--- config.mk ---
export PLATFORM = ihp-sg13g2
export DESIGN_NAME = section_writer_n
export DESIGN_NICKNAME = d
export VERILOG_FILES = /design/src/rtl/section_writer_n_pkg.sv /design/src/rtl/section_writer_n_out_port_reg.sv /design/src/rtl/section_writer_n.sv
export SDC_FILE = /design/constraint.sdc
export NUM_CORES = 1
export LEC_CHECK = 0
export BUFFER_PORTS_ARGS = -buffer_cell sg13g2_buf_2
export CAP_MARGIN = 5
export CORE_MARGIN = 25
export CORE_UTILIZATION = 40
export DETAILED_ROUTE_END_ITERATION = 16
export GPL_TIMING_DRIVEN = 1
export SLEW_MARGIN = 20
export SYNTH_ARGS = -nofsm -noshare
export SYNTH_HDL_FRONTEND = slang
export SYNTH_SLANG_ARGS = --single-unit
--- constraint.sdc ---
create_clock -name clk -period 1.84 [get_ports clk]
set_input_delay 0.184 -clock clk [delete_from_list [all_inputs] [get_ports clk]]
set_output_delay 0.184 -clock clk [all_outputs]
set_load 0.01 [all_outputs]
--- src/rtl/section_writer_n_pkg.sv ---
// Shared types for the section writer: the two sections the output FSM alternates between.
package section_writer_n_types;

    typedef enum logic {
        SECTION_A = 1'b0,
        SECTION_B = 1'b1
    } SECTIONS;

endpackage

--- src/rtl/section_writer_n_out_port_reg.sv ---
// One output port: a data register with a valid (notify) flag.
// load captures new data and raises notify; clear drops notify but keeps the data.
module out_port_reg #(
    parameter int             W          = 32,
    parameter logic [W-1:0]   RST_DATA   = '0,
    parameter logic           RST_NOTIFY = 1'b0
) (
    input  logic         clk,
    input  logic         rst,
    input  logic         load,
    input  logic         clear,
    input  logic [W-1:0] load_data,
    output logic [W-1:0] data,
    output logic         notify
);

    logic [W-1:0] data_q, data_d;
    logic         notify_q, notify_d;

    always_comb begin
        data_d   = data_q;
        notify_d = notify_q;
        if (load) begin
            data_d   = load_data;
            notify_d = 1'b1;
        end else if (clear) begin
            notify_d = 1'b0;
        end
    end

    always_ff @(posedge clk) begin
        if (rst) begin
            data_q   <= RST_DATA;
            notify_q <= RST_NOTIFY;
        end else begin
            data_q   <= data_d;
            notify_q <= notify_d;
        end
    end

    assign data   = data_q;
    assign notify = notify_q;

endmodule

--- src/rtl/section_writer_n.sv ---
// Round-robin writer: the unsigned counter goes to channels 0..N-1 in turn, then the
// signed counter goes to b_out2, repeating. Exactly one notify is high at any time.
module section_writer_n
    import section_writer_n_types::*;
#(
    parameter int           W      = 32,
    parameter int           N      = 2,
    parameter int           STEP   = 1,
    parameter logic [W-1:0] INIT_U = 13,
    parameter int           INIT_S = -7
) (
    input  logic           clk,
    input  logic           rst,
    output logic [N*W-1:0] b_out,
    input  logic [N-1:0]   b_out_sync,
    output logic [N-1:0]   b_out_notify,
    output logic [W-1:0]   b_out2,
    input  logic           b_out2_sync,
    output logic           b_out2_notify
);

    localparam int CW = (N > 1) ? $clog2(N) : 1;

    SECTIONS       sec_q, sec_d;
    logic [W-1:0]  val_u_q, val_u_d;
    logic [W-1:0]  val_s_q, val_s_d;
    logic [CW-1:0] ch_q, ch_d;

    logic [N-1:0]  ld_u, clr_u;
    logic          ld_s, clr_s;
    logic [W-1:0]  u_data;
    logic          xfer_a, xfer_b;
    logic [CW-1:0] nxt_ch;

    // Only the notified port can complete a transfer; stray syncs are masked off.
    assign xfer_a = |(b_out_notify & b_out_sync);
    assign xfer_b = b_out2_notify & b_out2_sync;
    assign nxt_ch = ch_q + CW'(1);

    always_comb begin
        sec_d   = sec_q;
        val_u_d = val_u_q;
        val_s_d = val_s_q;
        ch_d    = ch_q;
        ld_u    = '0;
        clr_u   = '0;
        ld_s    = 1'b0;
        clr_s   = 1'b0;
        u_data  = val_u_q;
        case (sec_q)
            SECTION_A: begin
                if (xfer_a) begin
                    val_u_d = val_u_q + W'(STEP);
                    u_data  = val_u_d;
                    for (int i = 0; i < N; i++) begin
                        clr_u[i] = (ch_q == CW'(i));
                    end
                    if (ch_q == CW'(N - 1)) begin
                        ld_s  = 1'b1;
                        sec_d = SECTION_B;
                    end else begin
                        ch_d = nxt_ch;
                        for (int i = 0; i < N; i++) begin
                            ld_u[i] = (nxt_ch == CW'(i));
                        end
                    end
                end
            end
            SECTION_B: begin
                // Channel 0 restarts with the value already advanced by the last A transfer.
                if (xfer_b) begin
                    val_s_d  = val_s_q - W'(STEP);
                    clr_s    = 1'b1;
                    ch_d     = '0;
                    ld_u[0]  = 1'b1;
                    sec_d    = SECTION_A;
                end
            end
            default: sec_d = SECTION_A;
        endcase
    end

    always_ff @(posedge clk) begin
        if (rst) begin
            sec_q   <= SECTION_A;
            val_u_q <= INIT_U;
            val_s_q <= W'(INIT_S);
            ch_q    <= '0;
        end else begin
            sec_q   <= sec_d;
            val_u_q <= val_u_d;
            val_s_q <= val_s_d;
            ch_q    <= ch_d;
        end
    end

    genvar gi;
    generate
        for (gi = 0; gi < N; gi++) begin : g_ch
            out_port_reg #(
                .W          (W),
                .RST_DATA   ((gi == 0) ? INIT_U : {W{1'b0}}),
                .RST_NOTIFY ((gi == 0) ? 1'b1 : 1'b0)
            ) u_ch (
                .clk       (clk),
                .rst       (rst),
                .load      (ld_u[gi]),
                .clear     (clr_u[gi]),
                .load_data (u_data),
                .data      (b_out[gi*W +: W]),
                .notify    (b_out_notify[gi])
            );
        end
    endgenerate

    out_port_reg #(
        .W          (W),
        .RST_DATA   ({W{1'b0}}),
        .RST_NOTIFY (1'b0)
    ) u_out2 (
        .clk       (clk),
        .rst       (rst),
        .load      (ld_s),
        .clear     (clr_s),
        .load_data (val_s_q),
        .data      (b_out2),
        .notify    (b_out2_notify)
    );

endmodule

==> results of run 1 <==
-- critical path: stages (launching register included) --
cell and delay (ps):
dfrbpq_1 210, a22oi_1 230, buf_1 170, nor2_1 170
and3_1 310, buf_1 220, a22oi_1 100, inv_1 40
-- cell type report --
cell class | instances | share of cell area
Clock buffer | 49 | 0.0888
Clock inverter | 5 | 0.00161
Inverter | 47 | 0.0151
Multi-Input combinational cell | 442 | 0.260
Sequential cell | 165 | 0.477
Tie cell | 165 | 0.0707
Timing Repair Buffer | 170 | 0.0865
-- flip-flops by register name, summed over array words and instances (netlist names) --
signal            flops
sec_q                 1
val_u_q              32
g_ch.u_ch.data       64
ch_q                  1
u_out2.notify         1
u_out2.data          32
g_ch.u_ch.notify      2
val_s_q              32
-- kinds of logic after synthesis --
group / after synthesis
other: 1
AND/OR/NAND/NOR: 238
XOR/XNOR: 49
flip-flops: 165
AO/OA/AOI/OAI: 154
multiplexers: 1
buffers and inverters: 105
-- per-stage QoR --
stage          cells  setup slack, ps  utilization  total power (W)
2_1_floorplan    877              554            -          0.00552
3_3_place_gp     989              272        0.479          0.00583
3_5_place_dp     989              244        0.479          0.00584
4_1_cts         1043              237        0.527          0.00960
5_1_grt         1043             69.0        0.527          0.00988
6_report        1043              261        0.527          0.00953
-- final timing paths --
kind / from / endpoint / slack (ps) / depth (start not counted)
setup / recovery: g_ch[1].u_ch.notify$_SDFFE_PP0P_ / u_out2.data[8]$_SDFFE_PP0P_ / 260 / 7
hold reg to reg: g_ch[0].u_ch.data[5]$_SDFFE_PP0P_ / g_ch[0].u_ch.data[5]$_SDFFE_PP0P_ / 300 / 2
setup reg to reg: g_ch[1].u_ch.notify$_SDFFE_PP0P_ / u_out2.data[8]$_SDFFE_PP0P_ / 260 / 7
hold / removal: rst / val_u_q[3]$_SDFF_PP1_ / 80 / 3
-- power by group through the flow --
stage	logic [W]	clock network (W)	registers, W
6_report	0.000637	0.00375	0.00514
5_1_grt	0.000731	0.00398	0.00517
4_1_cts	0.000655	0.00380	0.00515
3_5_place_dp	0.000651	0	0.00519
3_3_place_gp	0.000643	0	0.00518
2_1_floorplan	0.000319	0	0.00520
-- cell usage after synthesis (16+ instances only) --
cell | instances | area, sq um
dfrbpq_1 | 165 | 8080
o21ai_1 | 65 | 590
a21oi_1 | 54 | 490
nor2_1 | 49 | 356
inv_1 | 47 | 256
buf_1 | 46 | 334
nand2_1 | 42 | 305
a22oi_1 | 33 | 358
xnor2_1 | 33 | 479
nand3_1 | 31 | 281
nor3_1 | 25 | 227
nor4_1 | 21 | 229
xor2_1 | 16 | 232
-- placed cells by master, fill, tap and decap left out, types with 35 or more instances in the layout --
cell,n
dfrbpq_1,165
tiehi,165
buf_2,109
o21ai_1,65
buf_1,59
a21oi_1,54
inv_1,52
nor2_1,49
nand2_1,42
buf_8,35
-- routing by layer --
| layer | track usage | routed length (um) | up-vias | share of wire |
|---|---|---|---|---|
| Metal1 | - | - | 3084 | - |
| Metal2 | 0.149 | 13300 | 2429 | 0.53 |
| Metal3 | 0.105 | 11400 | 44 | 0.46 |
| Metal4 | 0 | 182 | 0 | 0.0073 |
| Metal5 | 0 | 0 | - | 0 |
==> metrics.yaml, run 1 <==
yosys.area_share.simple: 0.167
p_seq_frac: 0.540
coreArea_sq_um: 32100
hold_class: "primary input to register"
dr.pass1.iters: 4
power.share.clock: 0.394
fillers: 1810
die_height_um: 232
io_buffers: 103
dieArea_sq_um: 53700
ys_seq_area_frac: 0.612
stdcell_area_sq_um: 16900
ys_types: 32
drv_cap: 0
wl_per_cell_um: 23.9
leakagePower_nw: 1050
clk_latency_ps: 370
cts_sinks: 165
first_iter_violations: 177
grt_util_all_layers: 0.0624
cts-root-buf: "buf_8"
grt_pass1_wl_mm: 39.1
rsz0062_at_grt: "no"
postCtsSetupBuffers: 0
finalSetupViolations: 0
syn_area_sq_um: 13200
synthXorXnorAreaFrac: 0.0538
avgSynthCellArea_sq_um: 18.5
routed_wl_mm: 24.9
multi_input_area_sq_um: 4400
vias: 5557
ys_warn_count: 1
p_sw_frac: 0.172
pin_count: 104
area_delta_synth_final_pct: 28.1
synth_comb_area_leader: "simple AND/OR/NAND/NOR gates"
slew_viol_final: 0
max-clock-path-buffers: 3
grt_pass1_vias: 5840
drv_fanout: 1
cts-hold-fix-buffers: 0
fin_tns_setup_ps: 0
finClkSkew_ps: 6.98
cp-end-kind: "register"
start_kind: "register"
ys_ff_latch: 165
worstSetupPathType: "register to register"
cts_buffers: 49
overflow: 0
h-tree-depth: 5
place_area_sq_um: 15400
status: "complete, but fails checks"
tap_cells: 0
synth_compound_area_frac: 0.111
relSlewSlack: 0.849
syn_inst: 713
gp_congestion: 0.495
period_minus_slack_ps: 1580
ir_worst_vdd_mv: 6.42
synth_mux_area_frac: 0.00137
p_sw_w: 0.00164
timing.critical_path.arrival_ps: 1830
power_frac_comb: 0.067
regArea_sq_um: 8080
path_clk_slew_ps: 30
max_clock_freq_ghz: 0.633
fin_crit_sh: 0.858
ant_nets: 0
die_width_um: 232
drcViolationCount: 0
final_layout_size_suffix_gt1_frac: 0.160
viasPerCell: 5.33
cp.required_ps: 2100
cts_resized: 0
power.density_nw_per_um2: 563
finalHoldViolCount: 0
num_antenna_cells: 0
grt_start_max_net_pins: 17
violations: "max-fanout violations"
synthFlopType: "dfrbpq_1"
antenna_found_initial: 0
initial_utilization: 0.411
dp_hpwl_mm: 19.0
worst_pin_slew_ps: 378
layout.nets: 1045
p_int_w: 0.00789
whs_ps: 78.7
row_count: 47
crit_fanout: 8
cts_tree: "built"
Power figures use the tool's default switching activity.
==> inputs of run 2 (changes only) <==
--- a/config.mk
+++ b/config.mk
@@ -5,6 +5,7 @@
 export SDC_FILE = /design/constraint.sdc
 export NUM_CORES = 1
 export LEC_CHECK = 0
+export ABC_AREA = 1
 export BUFFER_PORTS_ARGS = -buffer_cell sg13g2_buf_2
 export CAP_MARGIN = 5
 export CORE_MARGIN = 25
==> metrics.yaml, run 2 <==
ys_warn_count: 1  # unchanged
ys_seq_area_frac: 0.633  # was 0.612
max_clock_freq_ghz: 0.462  # was 0.633 GHz
drv_cap: 0  # unchanged
gp_congestion: 0.506  # was 0.495
leakagePower_nw: 907  # was 1050 nW
rsz0062_at_grt: "yes"  # was no
avgSynthCellArea_sq_um: 17.6  # was 18.5 sq um
grt_util_all_layers: 0.0692  # was 0.0624
status: "complete, but fails checks"  # unchanged
synth_mux_area_frac: 0  # was 0.00137
relSlewSlack: 0.920  # was 0.849
dp_hpwl_mm: 19.4  # was 19.0 mm
path_clk_slew_ps: 30  # about the same
worstSetupPathType: "register to register"  # unchanged
cp-end-kind: "register"  # unchanged
r2r_start: "g_ch[1].u_ch.notify$_SDFFE_PP0P_"  # unchanged
yosysTopAreaCell: "dfrbpq_1"  # unchanged
row_count: 46  # was 47
first_iter_violations: 251  # was 177
power.share.clock: 0.394  # about the same
pin_count: 104  # unchanged
rr_worst_depth: 17  # was 7
synth.top_cell.area_share: 0.633  # was 0.612
synthXorXnorAreaFrac: 0.0216  # was 0.0538
synthFlopType: "dfrbpq_1"  # unchanged
cts-root-buf: "buf_8"  # unchanged
synth.area.top_cells: "dfrbpq_1 63%, o21ai_1 7.0%, a21oi_1 5.3%, nand3_1 4.5%, inv_1 4.1%"  # was dfrbpq_1 61%, o21ai_1 4.5%, a21oi_1 3.7%, xnor2_1 3.6%, a22oi_1 2.7%
wl_per_cell_um: 22.0  # was 23.9 um
power_frac_comb: 0.066  # was 0.067
crit_chain: "nand2_2 > nand2_2 > nand3_1 > nor3_2 > nand4_1 > nor3_2 > nand4_1 > nor3_2 > nand3_1 > nor3_2 > nand3_1 > buf_1 > nor3_2 > nand2_1 > nand2_2 > nand3_1 > a21oi_1"  # was a22oi_1 > buf_1 > nor2_1 > and3_1 > buf_1 > a22oi_1 > inv_1
dieArea_sq_um: 52300  # was 53700 sq um
area_delta_synth_final_pct: 41.3  # was 28.1%
timing.critical_path.arrival_ps: 2410  # was 1830 ps
start_kind: "register"  # unchanged
max-clock-path-buffers: 3  # unchanged
synth.most_common_cell: "dfrbpq_1"  # unchanged
holdPathStages: 6  # was 3
fin_crit_sh: 1.18  # was 0.858
drv_fanout: 1  # unchanged
io_buffers: 103  # unchanged
p_int_w: 0.00789  # about the same
multi_input_area_sq_um: 4140  # was 4400 sq um
cts_buffers: 49  # unchanged
p_sw_w: 0.00163  # was 0.00164 W
coreArea_sq_um: 31000  # was 32100 sq um
overflow: 0  # unchanged
power.density_nw_per_um2: 527  # was 563 nW/um^2
ys_types: 25  # was 32
syn_inst: 727  # was 713
slew_viol_final: 0  # unchanged
finalSetupViolations: 48  # was 0
layout.nets: 1216  # was 1045
grt_pass1_wl_mm: 41.3  # was 39.1 mm
syn_area_sq_um: 12800  # was 13200 sq um
finalHoldViolCount: 0  # unchanged
place_ws_ps: -419  # was 244 ps
crit_path_frequent_cell: "nor3_2"
num_antenna_cells: 0  # unchanged
h-tree-depth: 5  # unchanged
p_seq_frac: 0.540  # about the same
ys_ff_latch: 165  # unchanged
yosys.area_share.simple: 0.151  # was 0.167
fin_total_pwr_w: 0.00952  # was 0.00953 W
synth_compound_area_frac: 0.130  # was 0.111
grt_pass1_vias: 6404  # was 5840
cpMaxStageDelayCell: "dfrbpq_2"  # was and3_1
grt_start_max_net_pins: 17  # unchanged
cp.required_ps: 2090  # was 2100 ps
cts_tree: "built"  # unchanged
final.setup.worst_slack_ps: -323  # was 261 ps
viasPerCell: 5.00  # was 5.33
reg2reg_to: "g_ch[0].u_ch.data[30]$_SDFFE_PP0P_"  # was u_out2.data[8]$_SDFFE_PP0P_
period_minus_slack_ps: 2160  # was 1580 ps
violations: "max-fanout violations, negative setup slack"  # was max-fanout violations
ys_top_cells_by_count: "165 x dfrbpq_1, 99 x o21ai_1, 96 x inv_1"  # was 165 x dfrbpq_1, 65 x o21ai_1, 54 x a21oi_1
hold_class: "primary input to register"  # unchanged
final_util: 0.583  # was 0.527
ant_nets: 0  # unchanged
hp-start: "b_out2_sync"  # was rst
die_height_um: 229  # was 232 um
p_sw_frac: 0.171  # was 0.172
post_layout_nonfiller_instances: 1215  # was 1043
regArea_sq_um: 8090  # was 8080 sq um
routed_wl_mm: 26.7  # was 24.9 mm
mostFrequentLayoutCell: "buf_1"
tap_cells: 0  # unchanged
placed_cells: 1090  # was 989
mostFrequentLayoutCells: "183 x buf_1, 165 x tiehi, 159 x dfrbpq_1"  # was 165 x dfrbpq_1, 165 x tiehi, 109 x buf_2
synth_comb_area_leader: "simple AND/OR/NAND/NOR gates"  # unchanged
initial_utilization: 0.413  # was 0.411
largest_reg_flops: 64  # unchanged
cts_sinks: 165  # unchanged
finClkSkew_ps: 7.77  # was 6.98 ps
final_layout_size_suffix_gt1_frac: 0.233  # was 0.160
die_width_um: 229  # was 232 um
antenna_found_initial: 0  # unchanged
clk_latency_ps: 370  # about the same
place_area_sq_um: 15700  # was 15400 sq um
cpPeakStageDelay_ps: 190  # was 310 ps
rrSetupSlack_ps: -320  # was 260 ps
min_to: "sec_q$_SDFF_PP0_"  # was val_u_q[3]$_SDFF_PP1_
ir_worst_vdd_mv: 13.9  # was 6.42 mV
crit_fanout: 4  # was 8
worst_pin_slew_ps: 201  # was 378 ps
fillers: 1693  # was 1810
stdcell_area_sq_um: 18100  # was 16900 sq um
dr.pass1.iters: 4  # unchanged
drcViolationCount: 0  # unchanged
vias: 6070  # was 5557
-- run 2: changes by cell type after synthesis, moves of 17 or more --
cell and change:
inv_1 +49, o21ai_1 +34, nand3_1 +32, a22oi_1 -27, a21oi_1 +21, nor3_1 -21, nand2_1 +20, xnor2_1 -18
nor4_1 -17
-- run 2: routing by layer --
layer | GRT usage | vias up | routed length, um
Metal1 | - | 3339 | -
Metal2 | 0.178 | 2654 | 15100
Metal3 | 0.105 | 77 | 11100
Metal4 | 0.000843 | 0 | 432
Metal5 | 0 | - | 0
-- run 2: area by class of cell --
cell class,count,share of cell area
inverter,96,0.0312
sequential,165,0.448
timing repair buffer,309,0.140
multi-input combinational,425,0.229
clock buffer,50,0.0837
tie,165,0.0663
clock inverter,5,0.00151
-- run 2: through the flow --
step	hold slack, ps	setup TNS, ps
CTS	173	-7770
floorplan	272	-9610
global placement	284	-10230
finish	207	-7260
global route	195	-15960
detailed placement	286	-12110
-- run 2: worst max-delay path by stage --
| stage | end | start | cells after the start |
|---|---|---|---|
| 3_3_place_gp | g_ch[0].u_ch.data[28]$_SDFFE_PP0P_ | b_out_sync[1] | 19 |
| 2_1_floorplan | g_ch[0].u_ch.data[28]$_SDFFE_PP0P_ | g_ch[1].u_ch.notify$_SDFFE_PP0P_ | 19 |
| 6_report | g_ch[0].u_ch.data[30]$_SDFFE_PP0P_ | g_ch[1].u_ch.notify$_SDFFE_PP0P_ | 17 |
| 5_1_grt | g_ch[0].u_ch.data[30]$_SDFFE_PP0P_ | g_ch[0].u_ch.notify$_SDFFE_PP1P_ | 17 |
| 3_5_place_dp | g_ch[1].u_ch.data[27]$_SDFFE_PP0P_ | b_out_sync[0] | 17 |
| 4_1_cts | g_ch[1].u_ch.data[29]$_SDFFE_PP0P_ | g_ch[0].u_ch.notify$_SDFFE_PP1P_ | 15 |
-- run 2: power by group through the flow --
stage / Clock (W) / Sequential, W / Combinational [W]
2_1_floorplan: 0 / 0.00520 / 0.000273
3_3_place_gp: 0 / 0.00517 / 0.000616
3_5_place_dp: 0 / 0.00517 / 0.000621
4_1_cts: 0.00381 / 0.00514 / 0.000635
5_1_grt: 0.00397 / 0.00515 / 0.000720
6_report: 0.00375 / 0.00514 / 0.000629
-- run 2: repair_timing --
action / CTS / global route
gates cloned: 0 / 0
pin swaps: 27 / 30
hold endpoints to repair: 1 / 0
hold buffers: 1 / 0
setup endpoints to repair: 48 / 75
gates resized for setup: 31 / 60
setup buffers: 89 / 17
-- run 2: logic make-up after synthesis --
kind of cell | count (synthesis)
AOI/OAI and AO/OA | 181
buffers and inverters | 136
and+or+nand+nor | 225
DFF | 165
xor gates and xnor gates | 19
other | 1
-- run 2: worst max-delay path: cells and delay by family (launching register included) --
kind / cells / cell delay [ps]
AOI/OAI and AO/OA: 1 / 70
buffers and inverters: 1 / 100
DFF: 1 / 190
and+or+nand+nor: 15 / 1670
==> inputs of run 3 (changes only) <==
--- a/config.mk
+++ b/config.mk
@@ -16,3 +16,4 @@
 export SYNTH_ARGS = -nofsm -noshare
 export SYNTH_HDL_FRONTEND = slang
 export SYNTH_SLANG_ARGS = --single-unit
+export TNS_END_PERCENT = 20
==> metrics.yaml, run 3 (synthesis results as in run 2) <==
cpMaxStageDelayCell: "dfrbpq_2"  # unchanged
hold_class: "primary input to register"  # unchanged
crit_family: "simple AND/OR/NAND/NOR gates"  # unchanged
max-clock-path-buffers: 3  # unchanged
path_clk_slew_ps: 30  # about the same
num_antenna_cells: 0  # unchanged
dr.pass1.iters: 4  # unchanged
vias: 5785  # was 6070
grt_pass1_wl_mm: 40.0  # was 41.3 mm
pin_count: 104  # unchanged
worstSetupPathType: "register to register"  # unchanged
worst-path-buf-inv: 2  # was 1
cpPeakStageDelay_ps: 190  # about the same
mostFrequentLayoutCell: "tiehi"  # was buf_1
wl_metal2_mm: 13.9  # was 15.1 mm
gp_congestion: 0.504  # was 0.506
largest_reg_flops: 64  # unchanged
layout.nets: 1163  # was 1216
cts-hold-fix-buffers: 0  # was 1
die_height_um: 229  # unchanged
cts-root-buf: "buf_8"  # unchanged
relSlewSlack: 0.899  # was 0.920
leakagePower_nw: 938  # was 907 nW
fin_crit_sh: 1.16  # was 1.18
grt_pass1_vias: 6153  # was 6404
crit_path_frequent_cell: "nor3_2"  # unchanged
row_count: 46  # unchanged
rsz0062_at_grt: "yes"  # unchanged
timing.critical_path.arrival_ps: 2380  # was 2410 ps
ant_nets: 0  # unchanged
cts_sinks: 165  # unchanged
start_kind: "register"  # unchanged
area_delta_synth_final_pct: 36.4  # was 41.3%
violations: "max-fanout violations, negative setup slack"  # unchanged
power.density_nw_per_um2: 546  # was 527 nW/um^2
cp.required_ps: 2080  # was 2090 ps
dieArea_sq_um: 52300  # unchanged
drv_fanout: 1  # unchanged
h-tree-depth: 5  # unchanged
route.metal3.wl_mm: 11.1  # about the same
final_layout_size_suffix_gt1_frac: 0.190  # was 0.233
clk_latency_ps: 370  # about the same
finalSetupViolations: 39  # was 48
viasPerCell: 4.98  # was 5.00
overflow: 0  # unchanged
final.setup.worst_slack_ps: -298  # was -323 ps
finClkSkew_ps: 6.95  # was 7.77 ps
fin_total_pwr_w: 0.00952  # about the same
max_clock_freq_ghz: 0.468  # was 0.462 GHz
dp_hpwl_mm: 19.4  # about the same
slew_viol_final: 0  # unchanged
period_minus_slack_ps: 2140  # was 2160 ps
drv_cap: 0  # unchanged
cts_buffers: 49  # unchanged
grt_start_max_net_pins: 17  # unchanged
finalHoldViolCount: 0  # unchanged
fin_tns_setup_ps: -7150  # was -7260 ps
die_width_um: 229  # unchanged
crit_fanout: 3  # was 4
tap_cells: 0  # unchanged
initial_utilization: 0.413  # unchanged
grt_util_all_layers: 0.0670  # was 0.0692
crit_chain: "nand2_2 > nand2_2 > nand3_1 > nor3_2 > nand4_1 > nor3_2 > nand4_1 > nor3_2 > nand3_1 > nor3_2 > nand3_1 > buf_1 > nor2_2 > buf_2 > xnor2_1 > a21oi_1"  # was nand2_2 > nand2_2 > nand3_1 > nor3_2 > nand4_1 > nor3_2 > nand4_1 > nor3_2 > nand3_1 > nor3_2 > nand3_1 > buf_1 > nor3_2 > nand2_1 > nand2_2 > nand3_1 > a21oi_1
worst_pin_slew_ps: 253  # was 201 ps
coreArea_sq_um: 31000  # unchanged
io_buffers: 103  # unchanged
ir_worst_vdd_mv: 6.16  # was 13.9 mV
metal4_length_um: 459  # was 432 um
final_util: 0.563  # was 0.583
routed_wl_mm: 25.5  # was 26.7 mm
antenna_found_initial: 0  # unchanged
first_iter_violations: 192  # was 251
wl_per_cell_um: 22.0  # about the same
cp-end-kind: "register"  # unchanged
drcViolationCount: 0  # unchanged
status: "complete, but fails checks"  # unchanged
cts_tree: "built"  # unchanged
mostFrequentLayoutCells: "165 x tiehi, 161 x dfrbpq_1, 144 x buf_1"  # was 183 x buf_1, 165 x tiehi, 159 x dfrbpq_1
[run 3: cell count changes in the layout (fill, tap and decap cells not counted), moves of 10 or more]
cell     previous run  this run
inv_1              78        94
nor2_2             25        15
buf_1             183       144
inv_2              23         7
a21oi_1            61        72
a21oi_2            14         3
nor2_1             32        42
[run 3: per-layer routing]
layer,vias to the layer above,part of all wire,global-route usage
Metal5,-,0,0
Metal3,75,0.44,0.106
Metal2,2478,0.55,0.168
Metal4,0,0.018,0.00101
Metal1,3232,-,-
[run 3: layout make-up]
| class | instances | area [sq um] |
|---|---|---|
| fill | 1733 | 13500 |
| sequential | 165 | 8090 |
| multi-input combinational | 425 | 4000 |
| timing repair buffer | 256 | 2070 |
| clock buffer | 50 | 1510 |
| tie | 165 | 1200 |
| inverter | 96 | 535 |
| clock inverter | 5 | 27.2 |
[run 3: path summary, 6_finish.rpt]
check        slack (ps)  cells past startpoint                             start                                 end
max                -300                     16  g_ch[0].u_ch.notify$_SDFFE_PP1P_  g_ch[1].u_ch.data[27]$_SDFFE_PP0P_
min                  90                      3                               rst            val_s_q[19]$_SDFFE_PP1P_
max reg2reg        -300                     16  g_ch[0].u_ch.notify$_SDFFE_PP1P_  g_ch[1].u_ch.data[27]$_SDFFE_PP0P_
min reg2reg         290                      2      u_out2.data[24]$_SDFFE_PP0P_        u_out2.data[24]$_SDFFE_PP0P_
[run 3: timing repair]
item / 4_1_cts / 5_1_grt
gates resized for setup: 26 / 19
endpoints found under the setup margin: 49 / 72
pin swaps: 9 / 11
setup buffers: 22 / 4
[run 3: metrics by stage]
| stage | cells | worst slack [ps] | cell area [sq um] | hold slack [ps] |
|---|---|---|---|---|
| floorplan | 891 | -436 | 14000 | 272 |
| global placement | 1094 | -344 | 15600 | 286 |
| detailed placement | 1094 | -395 | 15600 | 288 |
| CTS | 1171 | -337 | 17400 | 87.1 |
| global route | 1162 | -562 | 17400 | 89.0 |
| finish | 1162 | -298 | 17400 | 93.9 |
[run 3: worst reg2reg max path, stage delays in order (launching register included)]
cell and delay (ps):
dfrbpq_2 190, nand2_2 50, nand2_2 50, nand3_1 130
nor3_2 140, nand4_1 160, nor3_2 110, nand4_1 160
nor3_2 120, nand3_1 160, nor3_2 100, nand3_1 140
buf_1 110, nor2_2 60, buf_2 90, xnor2_1 140
a21oi_1 100
[run 3: power by group]
group / switching [W] / total, W / internal [W]
registers: 0.0000753 / 0.00514 / 0.00506
clock network: 0.00117 / 0.00377 / 0.00259
logic: 0.000388 / 0.000615 / 0.000227
total: 0.00164 / 0.00952 / 0.00788
